[config.mk]
export PLATFORM = asap7
export DESIGN_NAME = fp_add_align
export DESIGN_NICKNAME = d
export VERILOG_FILES = /design/src/rtl/fp_add_align.sv
export SDC_FILE = /design/constraint.sdc
export NUM_CORES = 1
export LEC_CHECK = 0
export ABC_AREA = 1
export CAP_MARGIN = 0
export CORE_MARGIN = 1
export CORE_UTILIZATION = 50
export CORNER = BC
export CTS_BUF_LIST = BUFx8_ASAP7_75t_R
export DETAILED_ROUTE_END_ITERATION = 12
export DONT_BUFFER_PORTS = 1
export PLACE_DENSITY = 0.68
export SYNTH_ARGS = -nofsm -noshare
export SYNTH_HDL_FRONTEND = slang
export SYNTH_SLANG_ARGS = --single-unit
[constraint.sdc]
# times in ps, capacitances in fF
create_clock -name clk -period 555 [get_ports clk]
set_clock_uncertainty 5 [all_clocks]
set_input_delay 55.5 -clock clk [delete_from_list [all_inputs] [get_ports clk]]
set_output_delay 55.5 -clock clk [all_outputs]
set_load 1 [all_outputs]
[src/rtl/fp_add_align.sv]
// fp_add_align: alignment stage of the FP32 adder, feeding the 27-bit ripple adder.
// Stage 1 unpacks both operands and orders them by magnitude. Stage 2 right-shifts the
// smaller mantissa into hidden|man|G|R|S form with sticky, then pre-inverts it for
// effective subtraction. Both stages use valid/ready flow control.
// Build option: FP_ALIGN_DENORM_EN keeps subnormal mantissas, using an effective
// exponent of 1. Without it, subnormal operands are flushed to signed zero.
module fp_add_align #(
    parameter int EXP_W = 32'sd8,
    parameter int MAN_W = 32'sd23,
    parameter int WIDTH = 32'sd27
) (
    input  logic                   clk,
    input  logic                   rst,
    input  logic                   in_valid,
    output logic                   in_ready,
    input  logic [EXP_W+MAN_W:0]   op_a,
    input  logic [EXP_W+MAN_W:0]   op_b,
    input  logic                   sub,
    output logic                   out_valid,
    input  logic                   out_ready,
    output logic [WIDTH:1]         add_a,
    output logic [WIDTH:1]         add_b,
    output logic                   add_cin,
    output logic [EXP_W-1:0]       res_exp,
    output logic                   res_sign,
    output logic                   eff_sub,
    output logic                   out_exc
);

    localparam logic [EXP_W-1:0] WIDTH_E = EXP_W'(WIDTH);

    // stage 1 combinational
    logic                 sign_a_s, sign_b_s, hid_a_s, hid_b_s;
    logic [EXP_W-1:0]     exp_a_s, exp_b_s;
    logic [MAN_W-1:0]     man_a_s, man_b_s;
    logic                 a_is_l_s, eq_mag_s, exc_s;
    logic                 sign_l_s, hid_l_s, hid_sm_s;
    logic [EXP_W-1:0]     exp_l_s, d_s;
    logic [MAN_W-1:0]     man_l_s, man_sm_s;

    // stage 1 registers
    logic                 v1_r, eff_sub1_r, sign_l_r, hid_l_r, hid_sm_r, exc1_r, eq_mag_r;
    logic [EXP_W-1:0]     exp_l_r, d_r;
    logic [MAN_W-1:0]     man_l_r, man_sm_r;

    // stage 2 combinational
    logic [WIDTH:1]       m_full_s, aligned_s, add_a_s, add_b_s;
    logic                 sticky_s, cin_s, res_sign_s;

    // stage 2 (output) registers
    logic                 v2_r, cin_r, res_sign_r, eff_sub_r, exc_r;
    logic [WIDTH:1]       add_a_r, add_b_r;
    logic [EXP_W-1:0]     res_exp_r;

    logic                 s1_load_s, s2_load_s;

    assign s2_load_s = !v2_r || out_ready;
    assign s1_load_s = !v1_r || s2_load_s;
    assign in_ready  = !rst && s1_load_s;

    // Unpack both operands; a zero exponent means subnormal or zero.
    always_comb begin
        sign_a_s = op_a[EXP_W+MAN_W];
        sign_b_s = op_b[EXP_W+MAN_W] ^ sub;
        hid_a_s  = |op_a[EXP_W+MAN_W-1:MAN_W];
        hid_b_s  = |op_b[EXP_W+MAN_W-1:MAN_W];
        exc_s    = (&op_a[EXP_W+MAN_W-1:MAN_W]) || (&op_b[EXP_W+MAN_W-1:MAN_W]);
`ifdef FP_ALIGN_DENORM_EN
        exp_a_s  = hid_a_s ? op_a[EXP_W+MAN_W-1:MAN_W] : {{(EXP_W-1){1'b0}}, 1'b1};
        exp_b_s  = hid_b_s ? op_b[EXP_W+MAN_W-1:MAN_W] : {{(EXP_W-1){1'b0}}, 1'b1};
        man_a_s  = op_a[MAN_W-1:0];
        man_b_s  = op_b[MAN_W-1:0];
`else
        exp_a_s  = op_a[EXP_W+MAN_W-1:MAN_W];
        exp_b_s  = op_b[EXP_W+MAN_W-1:MAN_W];
        man_a_s  = hid_a_s ? op_a[MAN_W-1:0] : {MAN_W{1'b0}};
        man_b_s  = hid_b_s ? op_b[MAN_W-1:0] : {MAN_W{1'b0}};
`endif
    end

    // Order by magnitude; the hidden bit makes a subnormal compare below exponent-1 normals.
    always_comb begin
        a_is_l_s = {exp_a_s, hid_a_s, man_a_s} >= {exp_b_s, hid_b_s, man_b_s};
        eq_mag_s = {exp_a_s, hid_a_s, man_a_s} == {exp_b_s, hid_b_s, man_b_s};
        if (a_is_l_s) begin
            sign_l_s = sign_a_s;  exp_l_s = exp_a_s;  hid_l_s = hid_a_s;  man_l_s = man_a_s;
            hid_sm_s = hid_b_s;   man_sm_s = man_b_s; d_s = exp_a_s - exp_b_s;
        end else begin
            sign_l_s = sign_b_s;  exp_l_s = exp_b_s;  hid_l_s = hid_b_s;  man_l_s = man_b_s;
            hid_sm_s = hid_a_s;   man_sm_s = man_a_s; d_s = exp_b_s - exp_a_s;
        end
    end

    // Stage 1 register: captures the ordered operands when the stage advances.
    always_ff @(posedge clk) begin
        if (rst) begin
            v1_r <= 1'b0;  eff_sub1_r <= 1'b0;  sign_l_r <= 1'b0;  hid_l_r <= 1'b0;
            hid_sm_r <= 1'b0;  exc1_r <= 1'b0;  eq_mag_r <= 1'b0;
            exp_l_r <= {EXP_W{1'b0}};  d_r <= {EXP_W{1'b0}};
            man_l_r <= {MAN_W{1'b0}};  man_sm_r <= {MAN_W{1'b0}};
        end else if (s1_load_s) begin
            v1_r       <= in_valid;
            eff_sub1_r <= sign_a_s ^ sign_b_s;
            sign_l_r   <= sign_l_s;
            hid_l_r    <= hid_l_s;
            hid_sm_r   <= hid_sm_s;
            exc1_r     <= exc_s;
            eq_mag_r   <= eq_mag_s;
            exp_l_r    <= exp_l_s;
            d_r        <= d_s;
            man_l_r    <= man_l_s;
            man_sm_r   <= man_sm_s;
        end else begin
            v1_r <= v1_r;
        end
    end

    // Align the smaller mantissa, fold shifted-out bits into sticky, invert for subtraction.
    always_comb begin
        m_full_s = {hid_sm_r, man_sm_r, 3'b000};
        if (d_r >= WIDTH_E) begin
            sticky_s  = |{hid_sm_r, man_sm_r};
            aligned_s = {{(WIDTH-1){1'b0}}, sticky_s};
        end else begin
            sticky_s  = |(m_full_s & ~({WIDTH{1'b1}} << d_r));
            aligned_s = (m_full_s >> d_r) | {{(WIDTH-1){1'b0}}, sticky_s};
        end
        res_sign_s = (eff_sub1_r && eq_mag_r) ? 1'b0 : sign_l_r;
        if (exc1_r) begin
            add_a_s = {WIDTH{1'b0}};
            add_b_s = {WIDTH{1'b0}};
            cin_s   = 1'b0;
        end else begin
            add_a_s = {hid_l_r, man_l_r, 3'b000};
            add_b_s = eff_sub1_r ? ~aligned_s : aligned_s;
            cin_s   = eff_sub1_r;
        end
    end

    // Stage 2 register: output data held stable while the downstream stalls.
    always_ff @(posedge clk) begin
        if (rst) begin
            v2_r <= 1'b0;  cin_r <= 1'b0;  res_sign_r <= 1'b0;  eff_sub_r <= 1'b0;  exc_r <= 1'b0;
            add_a_r <= {WIDTH{1'b0}};  add_b_r <= {WIDTH{1'b0}};  res_exp_r <= {EXP_W{1'b0}};
        end else if (s2_load_s) begin
            v2_r       <= v1_r;
            cin_r      <= cin_s;
            res_sign_r <= res_sign_s;
            eff_sub_r  <= eff_sub1_r;
            exc_r      <= exc1_r;
            add_a_r    <= add_a_s;
            add_b_r    <= add_b_s;
            res_exp_r  <= exp_l_r;
        end else begin
            v2_r <= v2_r;
        end
    end

    assign out_valid = v2_r;
    assign add_a     = add_a_r;
    assign add_b     = add_b_r;
    assign add_cin   = cin_r;
    assign res_exp   = res_exp_r;
    assign res_sign  = res_sign_r;
    assign eff_sub   = eff_sub_r;
    assign out_exc   = exc_r;

endmodule
## Word level (Yosys, flattened, before mapping)

Cells that the tools add are included.

| operators by class | value |
|---|---|
| $add $sub $neg | 2 |
| $lt $le $gt $ge | 2 |
| equal/unequal tests | 1 |
| shift operators | 2 |
| mux-type cells | 15 |
| bitwise gates (word level) | 6 |
| reduce and logical (&&, ||, !) cells | 14 |

Operator list:

| cell | number |
|---|---|
| 27-bit 2-to-1 mux | 4 |
| 23-bit 2-to-1 mux | 4 |
| 27-bit NOT | 2 |
| 32-bit equality test | 1 |
| 32-bit greater-or-equal comparator | 1 |
| 27-bit bitwise AND | 1 |
| 27-bit by 1-bit bitwise OR with 27-bit output | 1 |
| 27-bit OR reduction | 1 |
| 27-bit by 8-bit << shifter with 27-bit output (first input constant) | 1 |
| 27-bit by 8-bit right shift with 27-bit output | 1 |
| 24-bit OR reduction | 1 |
| 8-bit 2-to-1 mux | 2 |
| 8-bit AND reduction | 2 |
| 8-bit OR reduction | 2 |
| 8-bit subtractor | 2 |
| 8-bit by 5-bit greater-or-equal comparator with 1-bit output (second input constant) | 1 |
| 1-bit 2-to-1 mux | 5 |
| 1-bit zero test | 3 |
| 1-bit logical OR | 3 |
| 1-bit logical AND | 2 |
| 1-bit XOR | 2 |

| storage, ports and cells | value |
|---|---|
| bits in registers | 136 |
| bits of input ports | 69 |
| word-level logic and storage cells | 61 |

## Longest topological paths before layout

Gate-level depths: netlist (run 1).

| logic depth | value |
|---|---|
| depth after elaboration | 9 |
| depth in mapped cells | 17 |

## Least setup slack after synthesis (run 1)

No wires, ideal clock.

| timing path | value |
|---|---|
| kind | input-to-reg |
| start point | in op_a[29] |
| end point | reg d_r[1] |
| data arrival time | 306.5 ps |
| data required time | 539.0 ps |
| slack | 232.5 ps |
| stages on the path | 17 |
| buffers on the path | 3 |
| cell sequence | NOR2x1 NAND2x1 BUFx6f BUFx6f OAI21x1 INVx1 NAND2x1 NAND2x1 NOR2x1 NAND2x1 NOR2x1 OAI21x1 AOI21x1 NOR2x2 BUFx3 NAND2x1 AOI21x1 |

| on the way | value |
|---|---|
| cells in the longest elaborated chain, start to end | 4 |

Ends and longest elaborated chain:

| item | RTL line | text |
|---|---|---|
| start, declared | 16 | `input logic [EXP_W+MAN_W:0] op_a,` |
| 8-bit OR reduction | 65 | `hid_a_s = \|op_a[EXP_W+MAN_W-1:MAN_W];` |
| 23-bit 2-to-1 mux | 76 | `man_a_s = hid_a_s ? op_a[MAN_W-1:0] : {MAN_W{1'b0}};` |
| 32-bit greater-or-equal comparator * | 83 | `a_is_l_s = {exp_a_s, hid_a_s, man_a_s} >= {exp_b_s, hid_b_s, man_b_s};` |
| 8-bit 2-to-1 mux * | 85 | `if (a_is_l_s) begin` |
| end signal, assigned | 99 | `exp_l_r <= {EXP_W{1'b0}}; d_r <= {EXP_W{1'b0}};` |
| end signal, assigned | 110 | `d_r <= d_s;` |
| end, declared | 43 | `logic [EXP_W-1:0] exp_l_r, d_r;` |

Every way passes the cells marked *; elsewhere a longest branch is shown, timed or not.
A chain may end at the register's enable or synchronous reset.

## Worst setup path after layout (run 1)

| timing path | value |
|---|---|
| start point | reg d_r[4] |
| end point | reg add_b_r (netlist bit add_b[1]) |

| on the way | value |
|---|---|
| cells in the longest elaborated chain, start to end | 9 |
| elaborated cells between the ends (all ways) | 11 |
| classes of those cells | order compare: 1; shift: 2; mux: 3; bitwise: 4; reduce/logical: 1 |

Ends and longest elaborated chain:

| item | RTL line | text |
|---|---|---|
| 27-bit by 8-bit << shifter with 27-bit output | 125 | `sticky_s = \|(m_full_s & ~({WIDTH{1'b1}} << d_r));` |
| 27-bit NOT | 125 |  |
| 27-bit bitwise AND | 125 |  |
| 27-bit OR reduction | 125 |  |
| 27-bit by 1-bit bitwise OR with 27-bit output | 126 | `aligned_s = (m_full_s >> d_r) \| {{(WIDTH-1){1'b0}}, sticky_s};` |
| 27-bit 2-to-1 mux * | 121 | `if (d_r >= WIDTH_E) begin` |
| 27-bit NOT | 135 | `add_b_s = eff_sub1_r ? ~aligned_s : aligned_s;` |
| 27-bit 2-to-1 mux * | 135 |  |
| 27-bit 2-to-1 mux * | 129 | `if (exc1_r) begin` |
| end signal, assigned | 144 | `add_a_r <= {WIDTH{1'b0}}; add_b_r <= {WIDTH{1'b0}}; res_exp_r <= {EXP_W{1'b0}};` |
| end signal, assigned | 152 | `add_b_r <= add_b_s;` |
| end, declared | 52 | `logic [WIDTH:1] add_a_r, add_b_r;` |

Marks and branches as above.

==> impl_results.md, run 1 <==
* Synth Register Bits at 133
* Die X at 20.2 um
* Leak pwr at 0.0988 uW
* Largest area contributor in the netlist: DFFHQNx1
* Sequential group share of total power at 32.5%
* Core area at 328 um^2
* DR WL/cell at 2.39 um
* Total gr overflow at 0
* Status: completed
* Row count at 67
* Total routed wirelength at 3870 um
* Internal power at 817 uW
* Detail Placement HPWL at 3050 um
* Ys Warns at 1
* Net Sw Power at 555 uW
* Post-synth ARST share at 0%
* N_diodes at 0
* CTS tree: done
* Yosys top cell area share at 23.4%
* Layout fillers at 1818
* Die area at 408 um^2
* Setup bufs post-CTS at 0
* # IOs at 137
* CP dominant cell by count: NOR2x1
* Ranking of synthesized cells by area: DFFHQNx1 (23%), OAI21x1 (14%), NAND2x1 (12%)
* Vias in the first global route at 10.9k
* Fin. Hold Viols at 0
* Setup tns final at 0 ps
* Sw Share at 40.5%
* Crit path to: add_b[1]
* Mean Syn Cell Area at 0.110 um^2
* Power Dens Cells at 8060 nW/um^2
* Final cell count without fillers at 1618
* Area growth syn-to-layout at 2.85%
* R2R Setup Slk at 164 ps
* Crit path launch: d_r[4]
* CTS resizes at 0
* TritonRoute pass-1 iters at 4
* Global-route wire length before repair at 5900 um
* Worst hold path depth at 2
* Largest net degree at the start of global routing at 49
* Finish-stage setup viols at 0
* Remaining antenna violation count at 0
* Final net count at 1543
* Period minus WS final at 391 ps
* Max Root-Sink Buffers at 2
* Worst setup SP type: flop
* Starting density of the core at 50.4%
* Post-Synthesis Cells at 1503
* CP Cell Sequence: NAND2x1 -> INVx1 -> AND2x2 -> AOI211x1 -> NOR2x1 -> NAND3x1 -> NOR2x1 -> NAND2x1 -> NOR2x1 -> AOI21x1 -> OAI21x1 -> AOI21x1
* DRC Markers at 0
* Min-Delay Path Class: input pin to flop
* Critical Path End Type: flop
* Slew headroom at 33.7%
* Slew Viols, Final at 0
* I/O Buffers at 0
* Vias per cell at 7.47
* F_max at 2.56 GHz
* Critical-path top delay cell: DFFHQNx1
* Clock Root Buffer: BUFx8
* Vias at 12.1k
* Register area at 38.8 um^2
* CTS sink cnt at 133
* Initial DRC Count at 250
* Commonest register cell after synthesis: DFFHQNx1
* Reg2Reg Depth at 12
* Peak supply drop at 2.41 mV
* WP data arrival at 422 ps
* Proportion of layout cells with a drive suffix above 1 at 15.8%
* CP max FO at 12
* Clock power frac at 23.9%
* Combinational fraction of design power at 43.6%
* Placed cells at 1569
* Gpl congestion at 0.611
* Fin util at 51.9%
* CP Class: flop to flop
* Distinct cells, synth at 40
* Multi-input logic area at 110 um^2
* Total CTS buffers at 17
* Post-CTS Hold Fix Bufs at 10
* Crit path buf inv count at 1
* Gr usage total at 11.5%
* Crit. path cell count at 12
* Least-Margin Pin Slew at 212 ps
* Die Ht at 20.2 um
* Latest clock arrival within the worst-skew pair at 50 ps
* Worst EP required at 587 ps
* Delay-heaviest family, CP: simple AND/OR/NAND/NOR gates
* Worst R2R End: add_b[1]
* Total of max-cap violations at 0
* Period utilization at 70.4%
* Unrepaired setup endpoints after global routing: no
* Htree depth at 4
* Reg-to-Reg Start: d_r[4]
* Seq/Total Area, Yosys at 23.4%
* Critical Path Max Stage Delay at 75 ps
* Tot Pwr at 1370 uW
* Reg clk slew, reported paths at 14 ps
* Cell area after synthesis at 165 um^2
==> synthesized netlist by cell type, types with 3 or more instances <==
cell type / count
AND2x2: 47
AND3x1: 20
AO21x1: 84
AO22x1: 3
AO32x1: 28
AOI21x1: 100
AOI22x1: 6
BUFx2: 69
BUFx3: 11
BUFx4f: 4
DFFHQNx1: 133
INVx1: 215
NAND2x1: 234
NAND2x2: 5
NAND3x1: 12
NOR2x1: 177
NOR2x2: 4
NOR3x1: 16
OA21x2: 60
OAI21x1: 194
OAI22x1: 4
OR2x2: 11
OR4x1: 8
XNOR2x2: 13
XOR2x2: 23
==> sequential cells by signal, indices dropped and copies added (netlist names), 8 cells and up <==
signal    cells
add_a        24
add_b        27
d_r           8
exp_l_r       8
man_l_r      23
man_sm_r     23
res_exp       8
==> layer usage <==
metal / wire length (um) / up-vias / global-route usage, %
M1: - / 4786 / -
M2: 1470 / 6494 / 25.8
M3: 1910 / 696 / 23.6
M4: 366 / 114 / 3.78
M5: 118 / 2 / 2.63
M6: 0 / 0 / 0
M7: 0 / - / 0
==> cell type report <==
type	count	area share [%]
clock buffer	18	1.85
timing repair buffer	35	1.71
multi-input combinational	1064	64.8
tap	134	2.30
clock inverter	13	0.865
inverter	218	5.64
tie	3	0.0771
sequential	133	22.8
==> cells in the final DEF (no fill, tap or decap), drive strengths merged, types with 3 or more instances in the layout <==
cell type    n
NAND2      239
INV        230
OAI21      194
NOR2       181
DFFHQN     133
AOI21      100
AO21        84
OA21        60
BUF         53
AND2        47
AO32        28
XOR2        23
AND3        20
NOR3        16
XNOR2       13
NAND3       12
OR2         11
OR4          8
AOI22        6
OAI22        4
AO22         3
TIELO        3
==> cells by family (layout without fill, tap and decap cells) <==
logic type,after synthesis,after routing,share of synthesized area (%)
other cells,1,3,0.0264
fa+ha+maj,3,3,0.326
compound gates,485,485,32.5
buf+inv,305,284,9.96
xor+xnor,36,36,3.49
simple gates,540,540,30.2
flops,133,133,23.4
==> per-stage QoR <==
stage                     worst slack [ps]  area, um^2  hold slack (ps)
after CTS                              174         170            0.118
final                                  164         170             3.32
after global placement                 136         164             37.2
after global routing                   157         170            0.168
after floorplan                        233         166             34.6
after detailed placement               131         164             37.2
==> power groups by stage <==
stage / registers [uW] / clock network (uW) / logic (uW)
after global routing: 448 / 343 / 623
after global placement: 457 / 0 / 588
after CTS: 446 / 330 / 595
after detailed placement: 457 / 0 / 592
final: 446 / 328 / 598
after floorplan: 445 / 0 / 548
==> worst min path at each step <==
stage	startpoint	endpoint	slack, ps
6_report	op_b[17]	man_l_r[17]	3
3_3_place_gp	res_sign	res_sign	37
2_1_floorplan	eq_mag_r	res_sign	35
5_1_grt	op_b[21]	man_l_r[21]	0.2
4_1_cts	in_valid	v1_r	0.1
3_5_place_dp	res_sign	res_sign	37
(Power assumes the default switching activity.)
==> run 2: changes to the inputs <==
--- a/config.mk
+++ b/config.mk
@@ -5,7 +5,7 @@
 export SDC_FILE = /design/constraint.sdc
 export NUM_CORES = 1
 export LEC_CHECK = 0
-export ABC_AREA = 1
+export ABC_AREA = 0
 export CAP_MARGIN = 0
 export CORE_MARGIN = 1
 export CORE_UTILIZATION = 50
@@ -13,7 +13,7 @@
 export CTS_BUF_LIST = BUFx8_ASAP7_75t_R
 export DETAILED_ROUTE_END_ITERATION = 12
 export DONT_BUFFER_PORTS = 1
-export PLACE_DENSITY = 0.68
+export PLACE_DENSITY = 0.7
 export SYNTH_ARGS = -nofsm -noshare
 export SYNTH_HDL_FRONTEND = slang
 export SYNTH_SLANG_ARGS = --single-unit
==> constraint.sdc (replaced) <==
# times in ps, capacitances in fF
create_clock -name clk -period 340 [get_ports clk]
set_clock_uncertainty 5 [all_clocks]
set_input_delay 34 -clock clk [delete_from_list [all_inputs] [get_ports clk]]
set_output_delay 34 -clock clk [all_outputs]
set_load 1 [all_outputs]
==> run 2 against run 1 <==
First-iteration DRC count is 68% higher. Non-clock buffer count is 95 higher. Hold slack worse by 1.2 ps. Final cell count is 10% lower. Sequential share of layout area is 0.96 points higher. Via count is 4.9% higher. Total power is 49% higher. Critical path type is now input pin to flop.
==> impl_results.md, run 2 <==
* Finish-stage setup viols at 0
* CP Cell Sequence: OR4x1 -> BUFx6f -> BUFx6f -> OAI21x1 -> AO32x1 -> OR4x1 -> AO21x1 -> AOI211x1 -> BUFx6f -> BUFx6f -> OR4x1 -> OA211x2 -> AOI211x1
* Largest net degree at the start of global routing at 48
* Total gr overflow at 0
* DRC Markers at 0
* Post-Synthesis Cells at 1288
* Vias per cell at 8.75
* Critical-path top delay cell: OR4x1
* Worst setup SP type: input pin
* Vias at 12.7k
* DR WL/cell at 2.82 um
* Gr usage total at 12.7%
* Post-synth ARST share at 0%
* Ranking of synthesized cells by area: DFFHQNx1 (25%), OA211x2 (7.0%), OA21x2 (6.1%)
* Delay-heaviest family, CP: compound AO/OA/AOI/OAI gates
* Layout fillers at 1562
* CTS tree: done
* Latest clock arrival within the worst-skew pair at 50 ps
* CTS sink cnt at 133
* Most common cell after layout, fill and taps aside: INVx1
* Crit. path cell count at 13
* Critical Path End Type: flop
* Reg2Reg Depth at 10
* CP max FO at 19
* Routing usage on M2 at 31.2%
* CP Class: input pin to flop
* Area growth syn-to-layout at 6.33%
* Routing usage on M4 at 5.28%
* Total of max-cap violations at 0
* Fin. Hold Viols at 0
* Max Root-Sink Buffers at 2
* Worst EP required at 367 ps
* Top-count cell post-synth: INVx1
* Power Dens Cells at 12500 nW/um^2
* Total routed wirelength at 4090 um
* Htree depth at 4
* Tot Pwr at 2050 uW
* Max reg flops at 27
* Distinct cells, synth at 43
* Slew headroom at 34.4%
* Gpl congestion at 0.601
* Yosys top cell area share at 25.2%
* Die X at 19.5 um
* Initial DRC Count at 420
* CP dominant cell by count: BUFx6f
* M3 Track Usage GR at 23.1%
* Commonest register cell after synthesis: DFFHQNx1
* Reg clk slew, reported paths at 15 ps
* Clock Root Buffer: BUFx8
* CTS resizes at 0
* Row count at 64
* I/O Buffers at 0
* Vias in the first global route at 11.0k
* Register area at 38.8 um^2
* Global-route wire length before repair at 6120 um
* Peak supply drop at 3.82 mV
* TritonRoute pass-1 iters at 4
* GRT busiest layer: M2
* Post-synth top cells: INVx1 (146), DFFHQNx1 (133), BUFx2 (103)
* Slew Viols, Final at 0
* N_diodes at 0
* Status: completed
* Ys Warns at 1
* Starting density of the core at 50.8%
* Period minus WS final at 309 ps
* Core area at 302 um^2
* Period utilization at 90.8%
* Total CTS buffers at 17
* WP data arrival at 336 ps
* Cell area after synthesis at 154 um^2
* Setup bufs post-CTS at 0
* Fin util at 54.1%
* Worst hold path depth at 3
* Proportion of layout cells with a drive suffix above 1 at 37.5%
* Die Ht at 19.5 um
* Largest area contributor in the netlist: DFFHQNx1
* Leak pwr at 0.104 uW
* F_max at 3.24 GHz
* Unrepaired setup endpoints after global routing: no
* Seq/Total Area, Yosys at 25.2%
* Least-Margin Pin Slew at 210 ps
* Setup tns final at 0 ps
* Multi-input logic area at 97.9 um^2
* Critical Path Max Stage Delay at 38 ps
* Min-Delay Path Class: input pin to flop
* Crit path buf inv count at 4
* Mean Syn Cell Area at 0.119 um^2
* # IOs at 137
* Detail Placement HPWL at 3170 um
* Die area at 381 um^2
* Remaining antenna violation count at 0
* Final net count at 1381
* Synth Register Bits at 133
* Most frequent cells in the layout: INVx1 (148), DFFHQNx1 (132), OA21x2 (92), OA211x2 (92), BUFx3 (80)
## run 2: changes by cell type in the layout (fill, tap and decap cells not counted), sizes merged, moves of 20 or more
cell	before	now
AND2	47	67
AO22	3	24
AOI21	100	25
OA21	60	92
OAI22	4	47
AO21	84	48
OR3	1	54
OA211	2	92
INV	230	160
NOR2	181	44
OAI21	194	54
OR4	8	59
NAND2	239	61
BUF	53	147
## run 2: metal layers
| layer | vias to the layer above | wire [um] |
|---|---|---|
| M6 | 0 | 0 |
| M3 | 1092 | 1830 |
| M5 | 2 | 86 |
| M7 | - | 0 |
| M4 | 110 | 631 |
| M1 | 4680 | - |
| M2 | 6805 | 1540 |
## run 2: cell type report
class / count / area share (%)
Multi-Input combinational cell: 879 / 59.9
Clock inverter: 15 / 0.928
Timing Repair Buffer: 130 / 7.32
Inverter: 146 / 3.91
Clock buffer: 17 / 1.82
Sequential cell: 133 / 23.7
Tap cell: 128 / 2.28
Tie cell: 3 / 0.0803
## run 2: worst paths after layout
kind	slack, ps	from	end
setup / recovery	31	op_a[24]	man_l_r[1]
hold / removal	2	op_a[14]	man_l_r[14]
setup reg to reg	36	d_r[1]	add_b[4]
hold reg to reg	31	man_l_r[12]	man_l_r[12]
## run 2: timing repair
| item | CTS | global route |
|---|---|---|
| hold buffers | 32 | 0 |
| hold endpoints to repair | 69 | 0 |
| endpoints found under the setup margin | 0 | 0 |
## run 2: through the flow
step / instance area, um^2 / worst slack (ps) / instances / hold WS [ps]
after detailed placement: 157 / -5.28 / 1387 / 28.1
after CTS: 163 / 42.5 / 1451 / 0.111
final: 163 / 31.3 / 1451 / 2.13
after floorplan: 154 / 1.16 / 1290 / 28.3
after global placement: 157 / -2.68 / 1387 / 27.7
after global routing: 163 / 30.3 / 1451 / 0.223
## run 2: cell families after synthesis
logic type | share of synthesized area, %
compound gates | 36.1
xor+xnor | 3.86
fa+ha+maj | 1.03
buf+inv | 11.0
flops | 25.2
other cells | 0.0285
simple gates | 22.7
## run 2: worst reg2reg max path: cells and delay by family, from the launching register on
family	cells	stage delay, ps
DFF	1	47
buffers and inverters	2	63
AOI/OAI and AO/OA	8	182
## run 2: where the power goes
part / switching [uW] / internal [uW]
Sequential: 57.0 / 673
Clock: 269 / 253
Combinational: 387 / 410
==> run 3: changes to the inputs <==
--- a/config.mk
+++ b/config.mk
@@ -5,7 +5,7 @@
 export SDC_FILE = /design/constraint.sdc
 export NUM_CORES = 1
 export LEC_CHECK = 0
-export ABC_AREA = 0
+export ABC_AREA = 1
 export CAP_MARGIN = 0
 export CORE_MARGIN = 1
 export CORE_UTILIZATION = 50
==> run 3 against run 2 <==
Clock power grew 8.8%. Flip-flop and latch count is the same. Non-clock buffer count grew 19. Critical path type is now flop to output port.
==> impl_results.md, run 3 (synthesized netlist as in run 1, its figures left out) <==
* Status: completed
* Setup bufs post-CTS at 0
* DRC Markers at 0
* Worst setup SP type: flop
* Finish-stage setup viols at 0
* Post-CTS Hold Fix Bufs at 103
* Final WS setup at 49.0 ps
* I/O Buffers at 0
* Area growth syn-to-layout at 9.03%
* Core area at 328 um^2
* Peak supply drop at 4.15 mV
* Proportion of layout cells with a drive suffix above 1 at 22.0%
* CTS resizes at 0
* CP max FO at 29
* Total gr overflow at 0
* DR WL/cell at 2.29 um
* Period minus WS final at 291 ps
* Largest net degree at the start of global routing at 45
* Total routed wirelength at 3960 um
* Crit path to: in_ready
* Initial DRC Count at 350
* Max reg flops at 27
* Most frequent cells in the layout: NAND2x1 (234), INVx1 (215), OAI21x1 (194)
* Crit path launch: out_valid
* TritonRoute pass-1 iters at 4
* # IOs at 137
* Hold_sp: out_ready
* Area post-placement at 167 um^2
* WP data arrival at 252 ps
* Reg clk slew, reported paths at 18 ps
* Row count at 67
* Gpl congestion at 0.592
* Final cell count without fillers at 1733
* Unrepaired setup endpoints after global routing: no
* Min-Delay Path Class: input pin to flop
* Reg2Reg Depth at 13
* DP Worst Slack at 19.9 ps
* Most common cell after layout, fill and taps aside: NAND2x1
* Slew headroom at 36.6%
* Register area at 38.8 um^2
* Worst EP required at 301 ps
* Worst R2R End: add_b[1]
* Layout fillers at 1721
* Htree depth at 4
* Global-route wire length before repair at 6160 um
* Finished Cell Area at 180 um^2
* Vias in the first global route at 11.6k
* Fin. Hold Viols at 0
* Latest clock arrival within the worst-skew pair at 54 ps
* Least-Margin Pin Slew at 203 ps
* Multi-input logic area at 110 um^2
* Clock Root Buffer: BUFx8
* Gr usage total at 11.9%
* Total CTS buffers at 17
* Die area at 408 um^2
* Max Root-Sink Buffers at 2
* Setup tns final at 0 ps
* Vias at 12.8k
* Final net count at 1657
* Critical Path End Type: output port
* Total of max-cap violations at 0
* Die Ht at 20.2 um
* Placed cells at 1598
* CTS tree: done
* CTS sink cnt at 133
* Reg-to-Reg Start: d_r[5]
* F_max at 3.44 GHz
* Period utilization at 85.6%
* CP Class: flop to output port
* N_diodes at 0
* Detail Placement HPWL at 3090 um
* R2R Setup Slk at 56 ps
* Remaining antenna violation count at 0
* Die X at 20.2 um
* Starting density of the core at 50.4%
* Slew Viols, Final at 0
* Leak pwr at 0.106 uW
* Vias per cell at 7.40
* Power Dens Cells at 12800 nW/um^2
run 3: cell types whose count changed in the layout (fill, tap and decap cells not counted), sizes merged, moves of 36 or more:
cell	change
OA211	-90
NOR2	+137
INV	+68
OR4	-51
OR3	-53
OAI21	+140
NAND2	+178
OAI22	-43
AO21	+36
AOI21	+75
run 3: cell type report:
type,count,share of cell area [%]
tie,3,0.0727
sequential,133,21.5
tap,134,2.17
clock buffer,17,1.65
multi-input combinational,1064,61.1
inverter,218,5.32
clock inverter,15,1.51
timing repair buffer,149,6.68
run 3: worst min-delay path by stage:
stage,end,slack (ps),cells after the start
floorplan,sign_l_r,33,2
global placement,man_l_r[8],33,2
finish,res_sign,0.4,3
CTS,man_sm_r[14],0.1,4
detailed placement,man_l_r[3],33,2
global route,res_sign,0.02,3
run 3: report_power, final:
group / internal [uW] / switching [uW]
Combinational: 410 / 623
Sequential: 682 / 34.5
Clock: 266 / 303
run 3: stage by stage:
| step | power [uW] | hold WS [ps] | util (%) |
|---|---|---|---|
| after floorplan | 1620 | 32.6 | - |
| after global placement | 1710 | 33.0 | 51.0 |
| after detailed placement | 1720 | 33.2 | 51.0 |
| after CTS | 2320 | 0.132 | 55.0 |
| after global routing | 2390 | 0.0199 | 55.0 |
| final | 2320 | 0.437 | 55.0 |
run 3: routing by layer:
metal	track usage [%]	wire, um
M7	0	0
M6	0	0
M5	2.29	99
M4	3.03	394
M3	24.6	1990
M2	27.5	1480
run 3: worst max-delay path: stages, from the launching register on:
cell,delay [ps]
DFFHQNx1,42
NOR2x1,19
BUFx3,29
AND2x2,26
NOR2x2,32
BUFx6f,37
